File: config.mk
export PLATFORM = ihp-sg13g2
export DESIGN_NAME = datapath_rr_sequencer
export DESIGN_NICKNAME = d
export VERILOG_FILES = /design/src/rtl/dp_seq_pkg.sv /design/src/rtl/rr_arbiter.sv /design/src/rtl/datapath_rr_sequencer.sv
export SDC_FILE = /design/constraint.sdc
export NUM_CORES = 1
export LEC_CHECK = 0
export ABC_AREA = 1
export BUFFER_PORTS_ARGS = -buffer_cell sg13g2_buf_4
export CORE_ASPECT_RATIO = 0.8
export CORE_UTILIZATION = 53
export DETAILED_ROUTE_END_ITERATION = 8
export GPL_ROUTABILITY_DRIVEN = 1
export PLACE_DENSITY = 0.81
export SLEW_MARGIN = 10
export SYNTH_ARGS = -nofsm -noshare
export SYNTH_HDL_FRONTEND = slang
export SYNTH_HIERARCHICAL = 1
export SYNTH_SLANG_ARGS = --single-unit
File: constraint.sdc
create_clock -name clk_i -period 2.3 [get_ports clk_i]
set_input_delay 0.115 -clock clk_i [delete_from_list [all_inputs] [get_ports clk_i]]
set_output_delay 0.115 -clock clk_i [all_outputs]
set_load 0.01 [all_outputs]
File: src/rtl/dp_seq_pkg.sv
// Shared types and sizing helpers for the round-robin datapath sequencer.
package dp_seq_pkg;

  localparam int unsigned CNT_W = 8;

  typedef enum logic [1:0] {
    ST_IDLE,
    ST_ISSUE,
    ST_WAIT,
    ST_RESP
  } state_t;

  function automatic int unsigned id_w(input int unsigned n);
    return (n < 2) ? 1 : $clog2(n);
  endfunction

endpackage

File: src/rtl/rr_arbiter.sv
// Combinational round-robin arbiter: first asserted request at or after ptr, with wrap-around.
module rr_arbiter
  import dp_seq_pkg::*;
#(
  parameter int unsigned NUM_REQ = 4,
  localparam int unsigned ID_W = id_w(NUM_REQ)
) (
  input  logic [NUM_REQ-1:0] req,
  input  logic [ID_W-1:0]    ptr,
  output logic [NUM_REQ-1:0] gnt_onehot,
  output logic [ID_W-1:0]    gnt_idx,
  output logic               any
);

  int unsigned idx;

  always_comb begin
    gnt_onehot = '0;
    gnt_idx    = '0;
    any        = 1'b0;
    idx        = 0;
    for (int unsigned i = 0; i < NUM_REQ; i++) begin
      idx = (32'(ptr) + i) % NUM_REQ;
      if (!any && req[idx]) begin
        any             = 1'b1;
        gnt_idx         = ID_W'(idx);
        gnt_onehot[idx] = 1'b1;
      end
    end
  end

endmodule

File: src/rtl/datapath_rr_sequencer.sv
// Shares one fixed-latency datapath among NUM_REQ requesters; one transaction in flight.
module datapath_rr_sequencer
  import dp_seq_pkg::*;
#(
  parameter int unsigned WIDTH      = 8,
  parameter int unsigned NUM_REQ    = 4,
  parameter int unsigned DP_LATENCY = 2,
  localparam int unsigned ID_W = id_w(NUM_REQ)
) (
  input  logic                     clk_i,
  input  logic                     rst_ni,
  input  logic [NUM_REQ-1:0]       req_valid_i,
  output logic [NUM_REQ-1:0]       req_ready_o,
  input  logic [NUM_REQ*WIDTH-1:0] req_data_i,
  output logic [NUM_REQ-1:0]       rsp_valid_o,
  input  logic [NUM_REQ-1:0]       rsp_ready_i,
  output logic [WIDTH-1:0]         rsp_data_o,
  output logic                     dp_enable_o,
  output logic [WIDTH-1:0]         dp_data_o,
  input  logic [WIDTH-1:0]         dp_data_i,
  output logic                     busy_o,
  output logic [ID_W-1:0]          grant_id_o
);

  state_t              state;
  logic [ID_W-1:0]     ptr;
  logic [CNT_W-1:0]    cnt;
  logic [NUM_REQ-1:0]  gnt_onehot;
  logic [ID_W-1:0]     gnt_idx;
  logic                gnt_any;
  logic [WIDTH-1:0]    sel_data;
  logic [ID_W-1:0]     ptr_next;

  rr_arbiter #(.NUM_REQ(NUM_REQ)) u_arb (
    .req        (req_valid_i),
    .ptr        (ptr),
    .gnt_onehot (gnt_onehot),
    .gnt_idx    (gnt_idx),
    .any        (gnt_any)
  );

  // Ready is the only combinational output; gated by reset so it reads 0 while held in reset.
  assign req_ready_o = (state == ST_IDLE && rst_ni) ? gnt_onehot : '0;
  assign sel_data    = req_data_i[32'(gnt_idx)*WIDTH +: WIDTH];
  assign ptr_next    = (32'(gnt_idx) == NUM_REQ - 1) ? '0 : gnt_idx + 1'b1;

  always_ff @(posedge clk_i or negedge rst_ni) begin
    if (!rst_ni) begin
      state       <= ST_IDLE;
      ptr         <= '0;
      cnt         <= '0;
      rsp_valid_o <= '0;
      rsp_data_o  <= '0;
      dp_enable_o <= 1'b0;
      dp_data_o   <= '0;
      busy_o      <= 1'b0;
      grant_id_o  <= '0;
    end else begin
      dp_enable_o <= 1'b0;
      case (state)
        ST_IDLE: begin
          if (gnt_any) begin
            dp_data_o   <= sel_data;
            grant_id_o  <= gnt_idx;
            ptr         <= ptr_next;
            dp_enable_o <= 1'b1;
            busy_o      <= 1'b1;
            state       <= ST_ISSUE;
          end
        end
        ST_ISSUE: begin
          cnt   <= CNT_W'(DP_LATENCY - 1);
          state <= ST_WAIT;
        end
        ST_WAIT: begin
          if (cnt == '0) begin
            rsp_data_o  <= dp_data_i;
            rsp_valid_o <= NUM_REQ'(1) << grant_id_o;
            state       <= ST_RESP;
          end else begin
            cnt <= cnt - 1'b1;
          end
        end
        ST_RESP: begin
          if (rsp_ready_i[grant_id_o]) begin
            rsp_valid_o <= '0;
            busy_o      <= 1'b0;
            state       <= ST_IDLE;
          end
        end
        default: state <= ST_IDLE;
      endcase
    end
  end

endmodule

### After elaboration in Yosys (flattened, before gate mapping)

Cells that the tools add are included.

* RAM bits: 0
* flip-flop bits (word level): 36
* memory bits (read-only): 0
* word-level logic and storage cells: 104
* latch bits: 0
* bits of input ports: 50
* memories kept: 0

* divide/modulo/power cells: 0
* shift operators: 2
* eq/ne operators: 8
* add/subtract/negate cells: 5
* multiply operators: 0
* bitwise logic cells: 3
* $lt $le $gt $ge: 9
* reductions and logical operators: 22
* muxes and demuxes: 46

Operators by type and width (number)
* 32-bit by 6-bit variable part select with 8-bit output: 1
* 4-bit 2-to-1 mux: 7
* 1-bit 2-to-1 mux: 17
* 2-bit 2-to-1 mux: 8
* 8-bit one-hot mux with 2 select lines: 1
* 2-bit by 3-bit less-than comparator with 1-bit output, second input constant: 5
* 4-bit OR: 3
* 1-bit binary-select mux with 2-bit select: 5
* 3-bit AND reduction: 3
* 1-bit demux with 2-bit select: 4
* 2-bit by 1-bit greater-or-equal comparator with 1-bit output, second input constant: 4
* 1-bit logical AND: 8
* 8-bit logical NOT: 1
* 8-bit 2-to-1 mux: 1
* 2-bit != test, second input constant: 4
* 2-bit one-hot mux with 4 select lines: 1
* 4-bit one-hot mux with 2 select lines: 1
* 8-bit by 1-bit subtractor with 8-bit output, second input constant: 1
* 2-bit equality test, second input constant: 3
* 2-bit AND reduction: 3
* 2-bit nonzero test: 3
* 2-bit by 1-bit adder with 2-bit output, second input constant: 2
* 2-bit adder, second input constant: 2
* 1-bit by 2-bit left shift with 4-bit output, first input constant: 1
* 4 further kinds: 6

### Logic depth before layout (Yosys ltp)

Gate-level depths: netlist (run 1).

* depth after elaboration: 14
* mapped depth: 18
* gate-level depth less buffers: 14

### Modules after synthesis

Netlist (run 1), hierarchy kept.

Modules (own cells, without submodules)
* datapath_rr_sequencer: area an instance 3460.1 µm², cells each 229, instances 1
* rr_arbiter: area an instance 881.8 µm², cells each 90, instances 1

### Worst setup path after synthesis (run 1)

No wires, ideal clock.

* path kind: register to register
* start point: reg ptr[0]
* end point: reg dp_data_o[0]
* slack: 0.689 ns
* path buffers: 4
* required time: 2.178 ns
* stages on the path, launching flop included: 18
* library setup time: 0.122 ns
* arrival time: 1.489 ns
* period minus slack after synthesis: 1.611 ns
* path through: dfrbpq_1 buf_16 inv_8 buf_16 nand2_2 nand2_2 nor2_1 nor2_2 nand2_2 nor2b_1 a21oi_1 buf_2 inv_1 buf_1 a21oi_1 o21ai_1 o21ai_1 mux2_1

* cells in the longest elaborated chain, start to end: 13

Ends and longest elaborated chain
* start, declared: line datapath_rr_sequencer.sv:26 `logic [ID_W-1:0] ptr;`
* start signal, assigned: line datapath_rr_sequencer.sv:65 `ptr <= ptr_next;`
* parallel branches: the longest is 11 deep, another holds 2-bit by 1-bit adder with 2-bit output
* 2-bit 2-to-1 mux *: line rr_arbiter.sv:24 `if (!any && req[idx]) begin`
* named net gnt_idx[0]: line datapath_rr_sequencer.sv:29 `logic [ID_W-1:0] gnt_idx;`
* 32-bit by 6-bit variable part select with 8-bit output *: line datapath_rr_sequencer.sv:44 `assign sel_data = req_data_i[32'(gnt_idx)*WIDTH +: WIDTH];`
* end signal, assigned: line datapath_rr_sequencer.sv:63 `dp_data_o <= sel_data;`
* end, declared: line datapath_rr_sequencer.sv:19 `output logic [WIDTH-1:0] dp_data_o,`

Mark *: on every way through the listed nets, which the timed path passes. The select of a mux whose other input is x is not followed.
A chain may end at the register's enable or synchronous reset.

### Final worst setup path (run 1)

Ends and elaborated chain as after synthesis.

==> results.md, run 1 <==
- Status: finished, final reports clean
- Resized Gates After CTS: 0
- Global routing's busiest layer: Metal2
- Synth cell types: 28
- Placed Cells: 406
- Worst setup path category: flip-flop to flip-flop
- Setup violation total in the final timing report: 0
- Vias in the first global route: approximately 2400
- Tap cells: 0
- Metal3 Use GR: roughly an eighth
- Core area: 8000 sq um
- Post-route ant nets: 0
- I/O pin count: 78
- CTS buffer count: 9
- Clk slew on worst S/H paths: around 40 ps
- Initial Util: a little over half
- I/O Buffers: 77
- Pleak: roughly 190 nW
- Layout cell share with drive strength beyond 1: ~27%
- Final setup skew: 2.95 ps
- XOR/XNOR share of the synthesized area: approximately 2.3%
- Die area: about 16000 sq um
- DRT iter0 DRCs: roughly 120
- Post-synthesis mux area share: between 3 and 4%
- Initial antenna violation count: 0
- Synth Flop Type: dfrbpq_1
- Part of the cycle the worst path needs: 89.2%
- Simple-gate area share of the yosys netlist: a little under a third
- CP Capture Point: dp_data_o[0]$_DFFE_PN0P_
- Combinational power share: slightly above 50%
- Seq pwr share: 40.2%
- First-pass GRT wire length: approximately 14000 microns
- Synth area leaders: dfrbpq_1, nand2_1, o21ai_1
- Top cell type's share of synthesized area: 40.6%
- Routed WL: 8890 microns
- Worst Setup End Kind: flip-flop
- Via count: 2312
- Routed WL per cell: approximately 21 microns
- Hpwl dp: between 7000 and 8000 microns
- TritonCTS sink count: 36
- CTS root buf: buf_4
- Fillers: 420
- Net switching power figure: 1.26 mW
- Compound-Gate Fraction of Synth Area: a little under an eighth
- Antenna diodes: 0
- Cell Pwr Density: between 600 and 700 nW/um^2
- CTS tree: done
- Least-Margin Pin Slew: ~340 ps
- Top post-synthesis cells by count: nand2_1, inv_1, dfrbpq_1, o21ai_1, nand3_1
- WP data required: 2400 ps
- Minimum clock period: between 2000 and 2500 ps
- Worst path slowest cell: dfrbpq_1
- Post-synth top area cell: dfrbpq_1
- Part of the power in the clock network: under 10%
- Metal4 usage: 0%
- FF+latch count, synth: 36
- DIE WIDTH: approximately 140 microns
- Hold wc startpoint: dp_data_i[1]
- Max VDD drop: 0.00707 V
- Buf/Inv on CP: 4
- FF-to-FF path depth: 14
- Register area share after synthesis: 40.6%
- Gpl congestion: 0.571
- Design area: roughly 5500 sq um
- Bufs on Longest Clock Path: 2
- Metal2 usage: approximately a fifth
- Area Overhead vs Synth: 27.7%
- Slew margin rel.: between 80 and 90%
- Setup TNS Final: 0 ps
- CTS H-tree depth: 3
- Hold_buf cts: 0
- Postcts setup bufs: 0
- Crit-path cells: buf_1, buf_1, xnor2_1, nand2_2, nand2_2, nor2_2, nand2_1, a21oi_1, inv_1, buf_1, a21oi_1, o21ai_1, o21ai_1, mux2_1
- Router iterations before antenna repair: 4
- Switching share of total power: approximately 37%
- Synthesized area: 4340 sq um
- Max-fanout violation count: 0
- Site row count: 21
- Syn nets: 369
- HP Class: input pin to flip-flop
- Fin. Hold Viols: 0
- Cell repeated most along the worst path: buf_1
- Synth warnings: 4
- Crit path arrival time: between 2000 and 2500 ps
- Fmax: between 0.4 and 0.5 GHz
- R2R Setup Slk: 250 ps
- Slew Viols, Final: 0
- Internal power component: around 2.2 mW
- Largest net degree at the start of global routing: 9
- Max-cap violations: 0
- Gr usage total: around 8%
- Nets: 467
- Largest family of logic cells by synthesized area: simple AND/OR/NAND/NOR gates
- Post-DP Area: roughly 5400 sq um
- Final Non-Filler Cells: roughly 420
- Worst skew pair latency: around 220 ps
- Unrepaired setup endpoints after global routing: no
- Via density: approximately 5.5
- DRC Markers: 0
- CP top delay family: buffers and inverters
- Worst Path Max Fanout: 8
- Startpoint types: flip-flop
- Post-Syn Instances: 319
- CP startpoint: ptr[0]$_DFFE_PN0P_
- Avg Cell Area, Syn: around 14 sq um
- Overflow after GRT: 0
- Die height: 116 microns
- CP Depth: 14
- Critical path's largest stage delay: about 300 ps
- Reg2reg start: ptr[0]$_DFFE_PN0P_
- Reg-to-reg endpoint: dp_data_o[0]$_DFFE_PN0P_
- Most numerous cell in the Yosys netlist: nand2_1
## placed cells by master, fill, tap and decap left out
cell       n
nor3_2     1
nand4_1    4
inv_8      1
nor2_2     7
a21o_1     2
nor2_1    19
nor2b_1    6
mux2_1     8
inv_1     44
xnor2_1    6
nand2b_1   3
a21oi_1   16
nand2_2   16
buf_4     86
nand3_1   31
buf_1     21
and3_1     1
xor2_1     1
inv_2      2
and2_1     1
nor3_1     5
dfrbpq_1  36
o21ai_1   36
nand3b_1   1
nand2_1   65
## how the worst min path moves through the flow
stage	to	slack [ps]	cells past startpoint
after floorplan	busy_o$_DFFE_PN0P_	210	0
after detailed placement	cnt[7]$_DFFE_PN0P_	280	2
after global routing	rsp_data_o[1]$_DFFE_PN0P_	50	3
after CTS	rsp_data_o[1]$_DFFE_PN0P_	50	3
after global placement	cnt[7]$_DFFE_PN0P_	270	2
final	rsp_data_o[1]$_DFFE_PN0P_	60	3
## power by group through the flow
stage | sequential [mW] | clock [mW] | combinational, mW
after floorplan | 1.39 | 0 | 1.25
after global placement | 1.38 | 0 | 1.69
after detailed placement | 1.39 | 0 | 1.75
after CTS | 1.38 | 0.298 | 1.75
after global routing | 1.41 | 0.320 | 1.95
final | 1.38 | 0.289 | 1.75
## sequential cells by signal (all words and copies together) (netlist names), 2 cells and up
| register | cells |
|---|---|
| cnt | 8 |
| dp_data_o | 8 |
| rsp_data_o | 8 |
| rsp_valid_o | 4 |
| grant_id_o | 2 |
| ptr | 2 |
| state | 2 |
## routing by layer
layer	wire length, microns	share of wire (%)
Metal3	4130	46
Metal2	4620	52
Metal5	0	0
Metal4	142	1.6
## through the flow
step | setup WS, ps | hold WS (ps) | power, mW | utilization (%)
floorplan | 689 | 212 | 2.63 | -
global placement | 403 | 272 | 3.07 | 67.4
detailed placement | 274 | 281 | 3.14 | 67.4
CTS | 265 | 52.0 | 3.43 | 69.3
global route | 3.94 | 46.8 | 3.67 | 69.3
finish | 247 | 61.7 | 3.42 | 69.3
## layout make-up
| cell class | count | area [sq um] | share of cell area, % |
|---|---|---|---|
| multi-input cells | 229 | 2110 | 38.0 |
| flip-flops and latches | 36 | 1760 | 31.8 |
| repair buffers | 98 | 1270 | 22.9 |
| inverters | 43 | 250 | 4.52 |
| clock buffers | 9 | 131 | 2.36 |
| clock inverters | 4 | 21.8 | 0.393 |
## kinds of logic (layout without fill, tap and decap cells)
family / after synthesis / after routing
xor gates and xnor gates: 7 / 7
muxes: 8 / 8
DFF: 36 / 36
AOI/OAI and AO/OA: 54 / 54
buffers and inverters: 54 / 154
and+or+nand+nor: 160 / 160
## tightest hold or removal path, stage by stage
cell and delay [ps]:
buf_4 60, inv_1 30, o21ai_1 50
(Power assumes the default switching activity.)
==> run 2, diff against run 1 <==
==> constraint.sdc (replaced) <==
create_clock -name clk_i -period 2.3 [get_ports clk_i]
set_input_delay 0 -clock clk_i [delete_from_list [all_inputs] [get_ports clk_i]]
set_output_delay 0 -clock clk_i [all_outputs]
set_load 0.01 [all_outputs]
==> run 2 against run 1 <==
Sequential cell count did not move. Count of clock-buffer cells in the layout did not move. Via count is 0.43% higher. Cell count up 1.9%. Critical path depth increased by 1. Sequential share of layout area down 0.74 points. Routed wire length rose by 4.3%. Register-to-register slack better by 140 ps. Design area increased by 2.4%. Utilization up 1.7 points. Largest power group unchanged.
==> results.md, run 2 (synthesized netlist as in run 1, its figures left out) <==
- Hpwl dp: 7550 microns (+0.28%)
- Fin. Hold Viols: 0 (unchanged)
- Cell repeated most along the worst path: buf_1
- Final worst slack: 387 ps (+140 ps)
- Tap cells: 0 (unchanged)
- Commonest non-fill, non-tap cell in the layout: buf_4
- Minimum clock period: 1910 ps (-140 ps)
- Worst path slowest cell: dfrbpq_1
- Max-cap violations: 0 (unchanged)
- Fillers: 396 (-5.7%)
- Least-Margin Pin Slew: 317 ps (-22.6 ps)
- Setup WS pre-CTS: 451 ps (+176 ps)
- Setup violation total in the final timing report: 0 (unchanged)
- DIE WIDTH: 136 microns (unchanged)
- Status: finished, final reports clean
- Post-route ant nets: 0 (unchanged)
- Switching share of total power: 37.1% (+0.33 points)
- CTS H-tree depth: 3 (unchanged)
- Largest net degree at the start of global routing: 9 (unchanged)
- Combinational power share: 51.8% (+0.5 points)
- Router iterations before antenna repair: 4 (unchanged)
- Gpl congestion: 0.579 (+1.3%)
- Pleak: 186 nW (-2.6%)
- Via density: 5.44 (-1.4%)
- Routed WL: 9270 microns (+4.3%)
- Crit path arrival time: 2020 ps (-140 ps)
- Gr usage total: 8.23% (+0.33 points)
- Nets: 475 (+1.7%)
- Postcts setup bufs: 0 (unchanged)
- Worst Path Max Fanout: 8 (unchanged)
- Clk slew on worst S/H paths: 40 ps (about the same)
- I/O Buffers: 77 (unchanged)
- DRC Markers: 0 (unchanged)
- Seq pwr share: 39.9% (-0.3 points)
- Unrepaired setup endpoints after global routing: no
- Via count: 2322 (+0.43%)
- Part of the power in the clock network: 8.3% (about the same)
- Most frequent cells in the layout: buf_4, nand2_1, inv_1
- Worst Setup End Kind: flip-flop
- Max-fanout violation count: 0 (unchanged)
- Routed WL per cell: 21.7 microns (+2.3%)
- Setup TNS Final: 0 ps (unchanged)
- Net switching power figure: 1.28 mW (+1.8%)
- Max VDD drop: 0.00637 V (-9.9%)
- WP data required: 2400 ps (about the same)
- Site row count: 21 (unchanged)
- Bufs on Longest Clock Path: 2 (unchanged)
- Vias in the first global route: 2449 (+2.5%)
- Layout cell share with drive strength beyond 1: 26.7% (-0.27 points)
- Crit-path cells: buf_1, nand2_1, nand2_2, nor2_1, nor2_2, buf_1, nand2_1, nand2_2, nor2b_1, a21oi_1, inv_1, buf_1, o21ai_1, o21ai_1, mux2_1
- Part of the cycle the worst path needs: 83.2% (-6.1 points)
- DRT iter0 DRCs: 110 (-11%)
- CTS tree: done
- Slew margin rel.: 87.3% (+0.90 points)
- Die area: 15800 sq um (unchanged)
- TritonCTS sink count: 36 (unchanged)
- Cell Pwr Density: 608 nW/um^2 (-1.4%)
- Startpoint types: flip-flop
- Area Overhead vs Synth: 30.7%
- Initial antenna violation count: 0 (unchanged)
- Internal power component: 2.17 mW (+0.39%)
- Initial Util: 54.3% (unchanged)
- Core area: 8000 sq um (unchanged)
- Fmax: 0.523 GHz (+7.3%)
- Die height: 116 microns (unchanged)
- Final setup skew: 3.53 ps (+0.579 ps)
- Regs by FF count: cnt (8), dp_data_o (8), rsp_data_o (8)
- First-pass GRT wire length: 15000 microns (+4.4%)
- Critical path's largest stage delay: 250 ps (-50 ps)
- I/O pin count: 78 (unchanged)
- Worst setup path category: flip-flop to flip-flop
- CTS buffer count: 9 (unchanged)
- Placed Cells: 406 (unchanged)
- CTS root buf: buf_4
- Worst skew pair latency: 220 ps (about the same)
- Buf/Inv on CP: 4 (unchanged)
- Slew Viols, Final: 0 (unchanged)
- Final Non-Filler Cells: 427 (+1.9%)
- Antenna diodes: 0 (unchanged)
- CP top delay family: buffers and inverters
- HP Class: input pin to flip-flop
- Overflow after GRT: 0 (unchanged)
run 2: changes by cell type in the layout (fill, tap and decap cells not counted), sizes merged:
cell,before,now
dlygate4sd3,0,8
run 2: metal layers:
metal | global-route usage (%) | part of all wire, % | wire length [microns]
Metal3 | 13.7 | 45 | 4150
Metal5 | 0 | 0 | 0
Metal2 | 19.7 | 54 | 5030
Metal4 | 0 | 1.0 | 93
run 2: final cells by class:
class	count	area [sq um]	share of cell area, %
Inverter	43	250	4.41
Timing Repair Buffer	106	1400	24.7
Clock buffer	9	131	2.30
Multi-Input combinational cell	229	2110	37.1
Clock inverter	4	21.8	0.384
Sequential cell	36	1760	31.1
run 2: per-stage QoR:
step           util (%)  instance area [sq um]  power (mW)  hold slack (ps)
4_1_cts            70.9                   5680        3.44             71.3
5_1_grt            70.9                   5680        3.70             71.6
6_report           70.9                   5680        3.45             84.9
3_3_place_gp       67.4                   5390        3.08              174
2_1_floorplan         -                   4340        2.63             97.0
3_5_place_dp       67.4                   5390        3.15              175
run 2: path summary, 6_finish.rpt:
check / startpoint / endpoint / slack (ps) / depth (start not counted)
hold reg to reg: cnt[3]$_DFFE_PN0P_ / cnt[3]$_DFFE_PN0P_ / 290 / 2
max in group asynchronous: rst_ni / dp_data_o[6]$_DFFE_PN0P_ / 1840 / 3
hold / removal: req_data_i[24] / dp_data_o[0]$_DFFE_PN0P_ / 80 / 4
setup reg to reg: ptr[0]$_DFFE_PN0P_ / dp_data_o[2]$_DFFE_PN0P_ / 390 / 15
setup / recovery: ptr[0]$_DFFE_PN0P_ / dp_data_o[2]$_DFFE_PN0P_ / 390 / 15
min in group asynchronous: rst_ni / state[0]$_DFFE_PN0P_ / 200 / 2
run 2: what timing repair did:
item / CTS / global route
resized for setup: 0 / 0
hold endpoints to repair: 8 / 0
hold buffers: 8 / 0
run 2: power by group through the flow:
stage,sequential [mW],combinational [mW],clock (mW)
2_1_floorplan,1.39,1.25,0
4_1_cts,1.38,1.78,0.293
3_3_place_gp,1.38,1.70,0
6_report,1.38,1.79,0.287
3_5_place_dp,1.38,1.76,0
5_1_grt,1.40,1.98,0.317
run 2: worst min-delay path, cell delays in order:
cell	delay, ps
buf_4	60
o21ai_1	50
o21ai_1	40
mux2_1	80
==> run 3, diff against run 2 <==
- clock period: 2.3 -> 1.98 ns (I/O delays scaled with it)
==> run 3 against run 2 <==
Combinational power increased by 15%. Global-route usage hardly changed. Routed wire length fell by 0.11%. Critical path type unchanged. Critical endpoint is now dp_data_o[5]$_DFFE_PN0P_. Largest cell class unchanged. Highest routed layer unchanged.
==> results.md, run 3 (synthesized netlist as in run 1, its figures left out) <==
- Combinational power share: 51.3% (-0.5 points)
- Overflow after GRT: 0 (unchanged)
- Unrepaired setup endpoints after global routing: no
- CP Capture Point: dp_data_o[5]$_DFFE_PN0P_
- Gpl congestion: 0.583 (+0.74%)
- Worst setup path category: flip-flop to flip-flop
- HP Class: input pin to flip-flop
- DIE WIDTH: 136 microns (unchanged)
- Reg-to-reg endpoint: dp_data_o[5]$_DFFE_PN0P_
- Most frequent cells in the layout: buf_4, nand2_1, inv_1
- Part of the power in the clock network: 8.5% (+0.2 points)
- Tap cells: 0 (unchanged)
- CTS tree: done
- Hpwl dp: 7500 microns (-0.61%)
- Fmax: 0.543 GHz (+3.9%)
- Slew Viols, Final: 0 (unchanged)
- Internal power component: 2.51 mW (+16%)
- FF-to-FF path depth: 13 (-2)
- Site row count: 21 (unchanged)
- Via count: 2347 (+1.1%)
- Antenna diodes: 0 (unchanged)
- Setup TNS Final: 0 ps (unchanged)
- Part of the cycle the worst path needs: 92.9% (+9.8 points)
- Layout cell share with drive strength beyond 1: 27.0% (+0.30 points)
- Length of routed Metal4 wiring: 225 microns (+140%)
- Area Overhead vs Synth: 30.8% (about the same)
- CTS root buf: buf_4
- Vias in the first global route: 2412 (-1.5%)
- Seq pwr share: 40.2% (+0.3 points)
- Via density: 5.51 (+1.3%)
- Worst Path Max Fanout: 8 (unchanged)
- Slew margin rel.: 83.7% (-3.7 points)
- Reg2reg start: ptr[0]$_DFFE_PN0P_
- R2R Setup Slk: 140 ps (-250 ps)
- Worst Setup End Kind: flip-flop
- Startpoint types: flip-flop
- DRC Markers: 0 (unchanged)
- Pleak: 190 nW (+2.0%)
- Bufs on Longest Clock Path: 2 (unchanged)
- Metal3 WL: 4300 microns (+3.6%)
- Post-route ant nets: 0 (unchanged)
- Placed Cells: 404 (-0.49%)
- Final Non-Filler Cells: 426 (-0.23%)
- WP data required: 2090 ps (-310 ps)
- First-pass GRT wire length: 14700 microns (-2.0%)
- Postcts setup bufs: 0 (unchanged)
- Routed WL per cell: 21.7 microns (+0.13%)
- Routed WL: 9260 microns (-0.11%)
- Largest net degree at the start of global routing: 9 (unchanged)
- Core area: 8000 sq um (unchanged)
- Worst skew pair latency: 230 ps (about the same)
- Cell Pwr Density: 704 nW/um^2 (+16%)
- Status: finished, final reports clean
- Final setup skew: 4.04 ps (+0.512 ps)
- Wire length on Metal2: 4730 microns (-5.8%)
- Router iterations before antenna repair: 4 (unchanged)
- Gr usage total: 8.21% (-0.013 points)
- Net switching power figure: 1.49 mW (+16%)
- I/O pin count: 78 (unchanged)
- Initial Util: 54.3% (unchanged)
- Clk slew on worst S/H paths: 40 ps (about the same)
- Setup violation total in the final timing report: 0 (unchanged)
- Critical path's largest stage delay: 260 ps (about the same)
- Initial antenna violation count: 0 (unchanged)
- Crit-path cells: buf_2, xor2_1, nand2_1, nand2_2, nand2_2, nor2b_1, a21oi_1, inv_1, buf_1, a21oi_1, o21ai_1, o21ai_1, mux2_1
- Die area: 15800 sq um (unchanged)
- Fin. Hold Viols: 0 (unchanged)
- Commonest non-fill, non-tap cell in the layout: buf_4
- Switching share of total power: 37.2% (+0.10 points)
- Max VDD drop: 0.0129 V (+100%)
- Die height: 116 microns (unchanged)
- Max-cap violations: 0 (unchanged)
- Regs by FF count: cnt (8), dp_data_o (8), rsp_data_o (8)
- Worst path slowest cell: dfrbpq_2
- DRT iter0 DRCs: 98 (-11%)
- TritonCTS sink count: 36 (unchanged)
- Least-Margin Pin Slew: 410 ps (+92.5 ps)
- I/O Buffers: 77 (unchanged)
- Max-fanout violation count: 0 (unchanged)
- CTS H-tree depth: 3 (unchanged)
- Crit path arrival time: 1950 ps (-70 ps)
- CTS buffer count: 9 (unchanged)
- Minimum clock period: 1840 ps (-72.4 ps)
- CP startpoint: ptr[0]$_DFFE_PN0P_
- Nets: 474 (-0.21%)
[run 3: cell count changes in the layout (fill, tap and decap cells not counted)]
cell / change
dfrbpq_1: -1
dfrbpq_2: +1
buf_1: -2
dlygate4sd3_1: +1
[run 3: worst min path at each step]
stage / depth (start not counted) / slack [ps] / endpoint / startpoint
after detailed placement: 3 / 170 / rsp_data_o[7]$_DFFE_PN0P_ / dp_data_i[7]
after floorplan: 0 / 100 / busy_o$_DFFE_PN0P_ / rst_ni
after global placement: 3 / 170 / rsp_data_o[0]$_DFFE_PN0P_ / dp_data_i[0]
after CTS: 4 / 60 / dp_data_o[4]$_DFFE_PN0P_ / req_data_i[28]
final: 4 / 80 / dp_data_o[4]$_DFFE_PN0P_ / req_data_i[28]
after global routing: 4 / 70 / dp_data_o[4]$_DFFE_PN0P_ / req_data_i[28]
[run 3: power by group through the flow]
stage          registers (mW)  logic (mW)  clock network, mW
6_report                 1.61        2.05              0.342
3_5_place_dp             1.62        2.02                  0
5_1_grt                  1.64        2.26              0.378
4_1_cts                  1.61        2.03              0.351
2_1_floorplan            1.61        1.45                  0
3_3_place_gp             1.61        1.95                  0
[run 3: area by class of cell]
type	instances	area, sq um
clock inverter	4	21.8
fill	383	2320
timing repair buffer	105	1400
inverter	43	250
clock buffer	9	131
multi-input combinational	229	2110
sequential	36	1770
[run 3: worst max-delay path: cells and delay by family (launching register included)]
family / cells / cell delay, ps
simple gates: 4 / 320
buf+inv: 3 / 510
xor+xnor: 1 / 190
flops: 1 / 260
mux: 1 / 100
compound gates: 4 / 340
[run 3: metal layers]
layer / global-route usage (%) / vias to the layer above / share of wire (%)
Metal4: 0 / 0 / 2.4
Metal5: 0 / - / 0
Metal2: 19.4 / 1036 / 51
Metal1: - / 1267 / -
Metal3: 13.9 / 44 / 46
[run 3: repair_timing]
item | 4_1_cts | 5_1_grt
hold buffers | 9 | 0
hold endpoints to repair | 12 | 0
endpoints found under the setup margin | 0 | 7
resized for setup | 0 | 1
[run 3: per-stage QoR]
stage / instance area [sq um] / power (mW) / hold WS, ps / util [%] / setup slack (ps)
2_1_floorplan: 4340 / 3.06 / 97.0 / - / 369
3_3_place_gp: 5380 / 3.56 / 173 / 67.2 / 215
3_5_place_dp: 5380 / 3.63 / 175 / 67.2 / 95.9
4_1_cts: 5680 / 3.99 / 59.8 / 71.0 / 98.0
5_1_grt: 5680 / 4.28 / 65.2 / 71.0 / 28.9
6_report: 5680 / 4.00 / 77.1 / 71.0 / 140
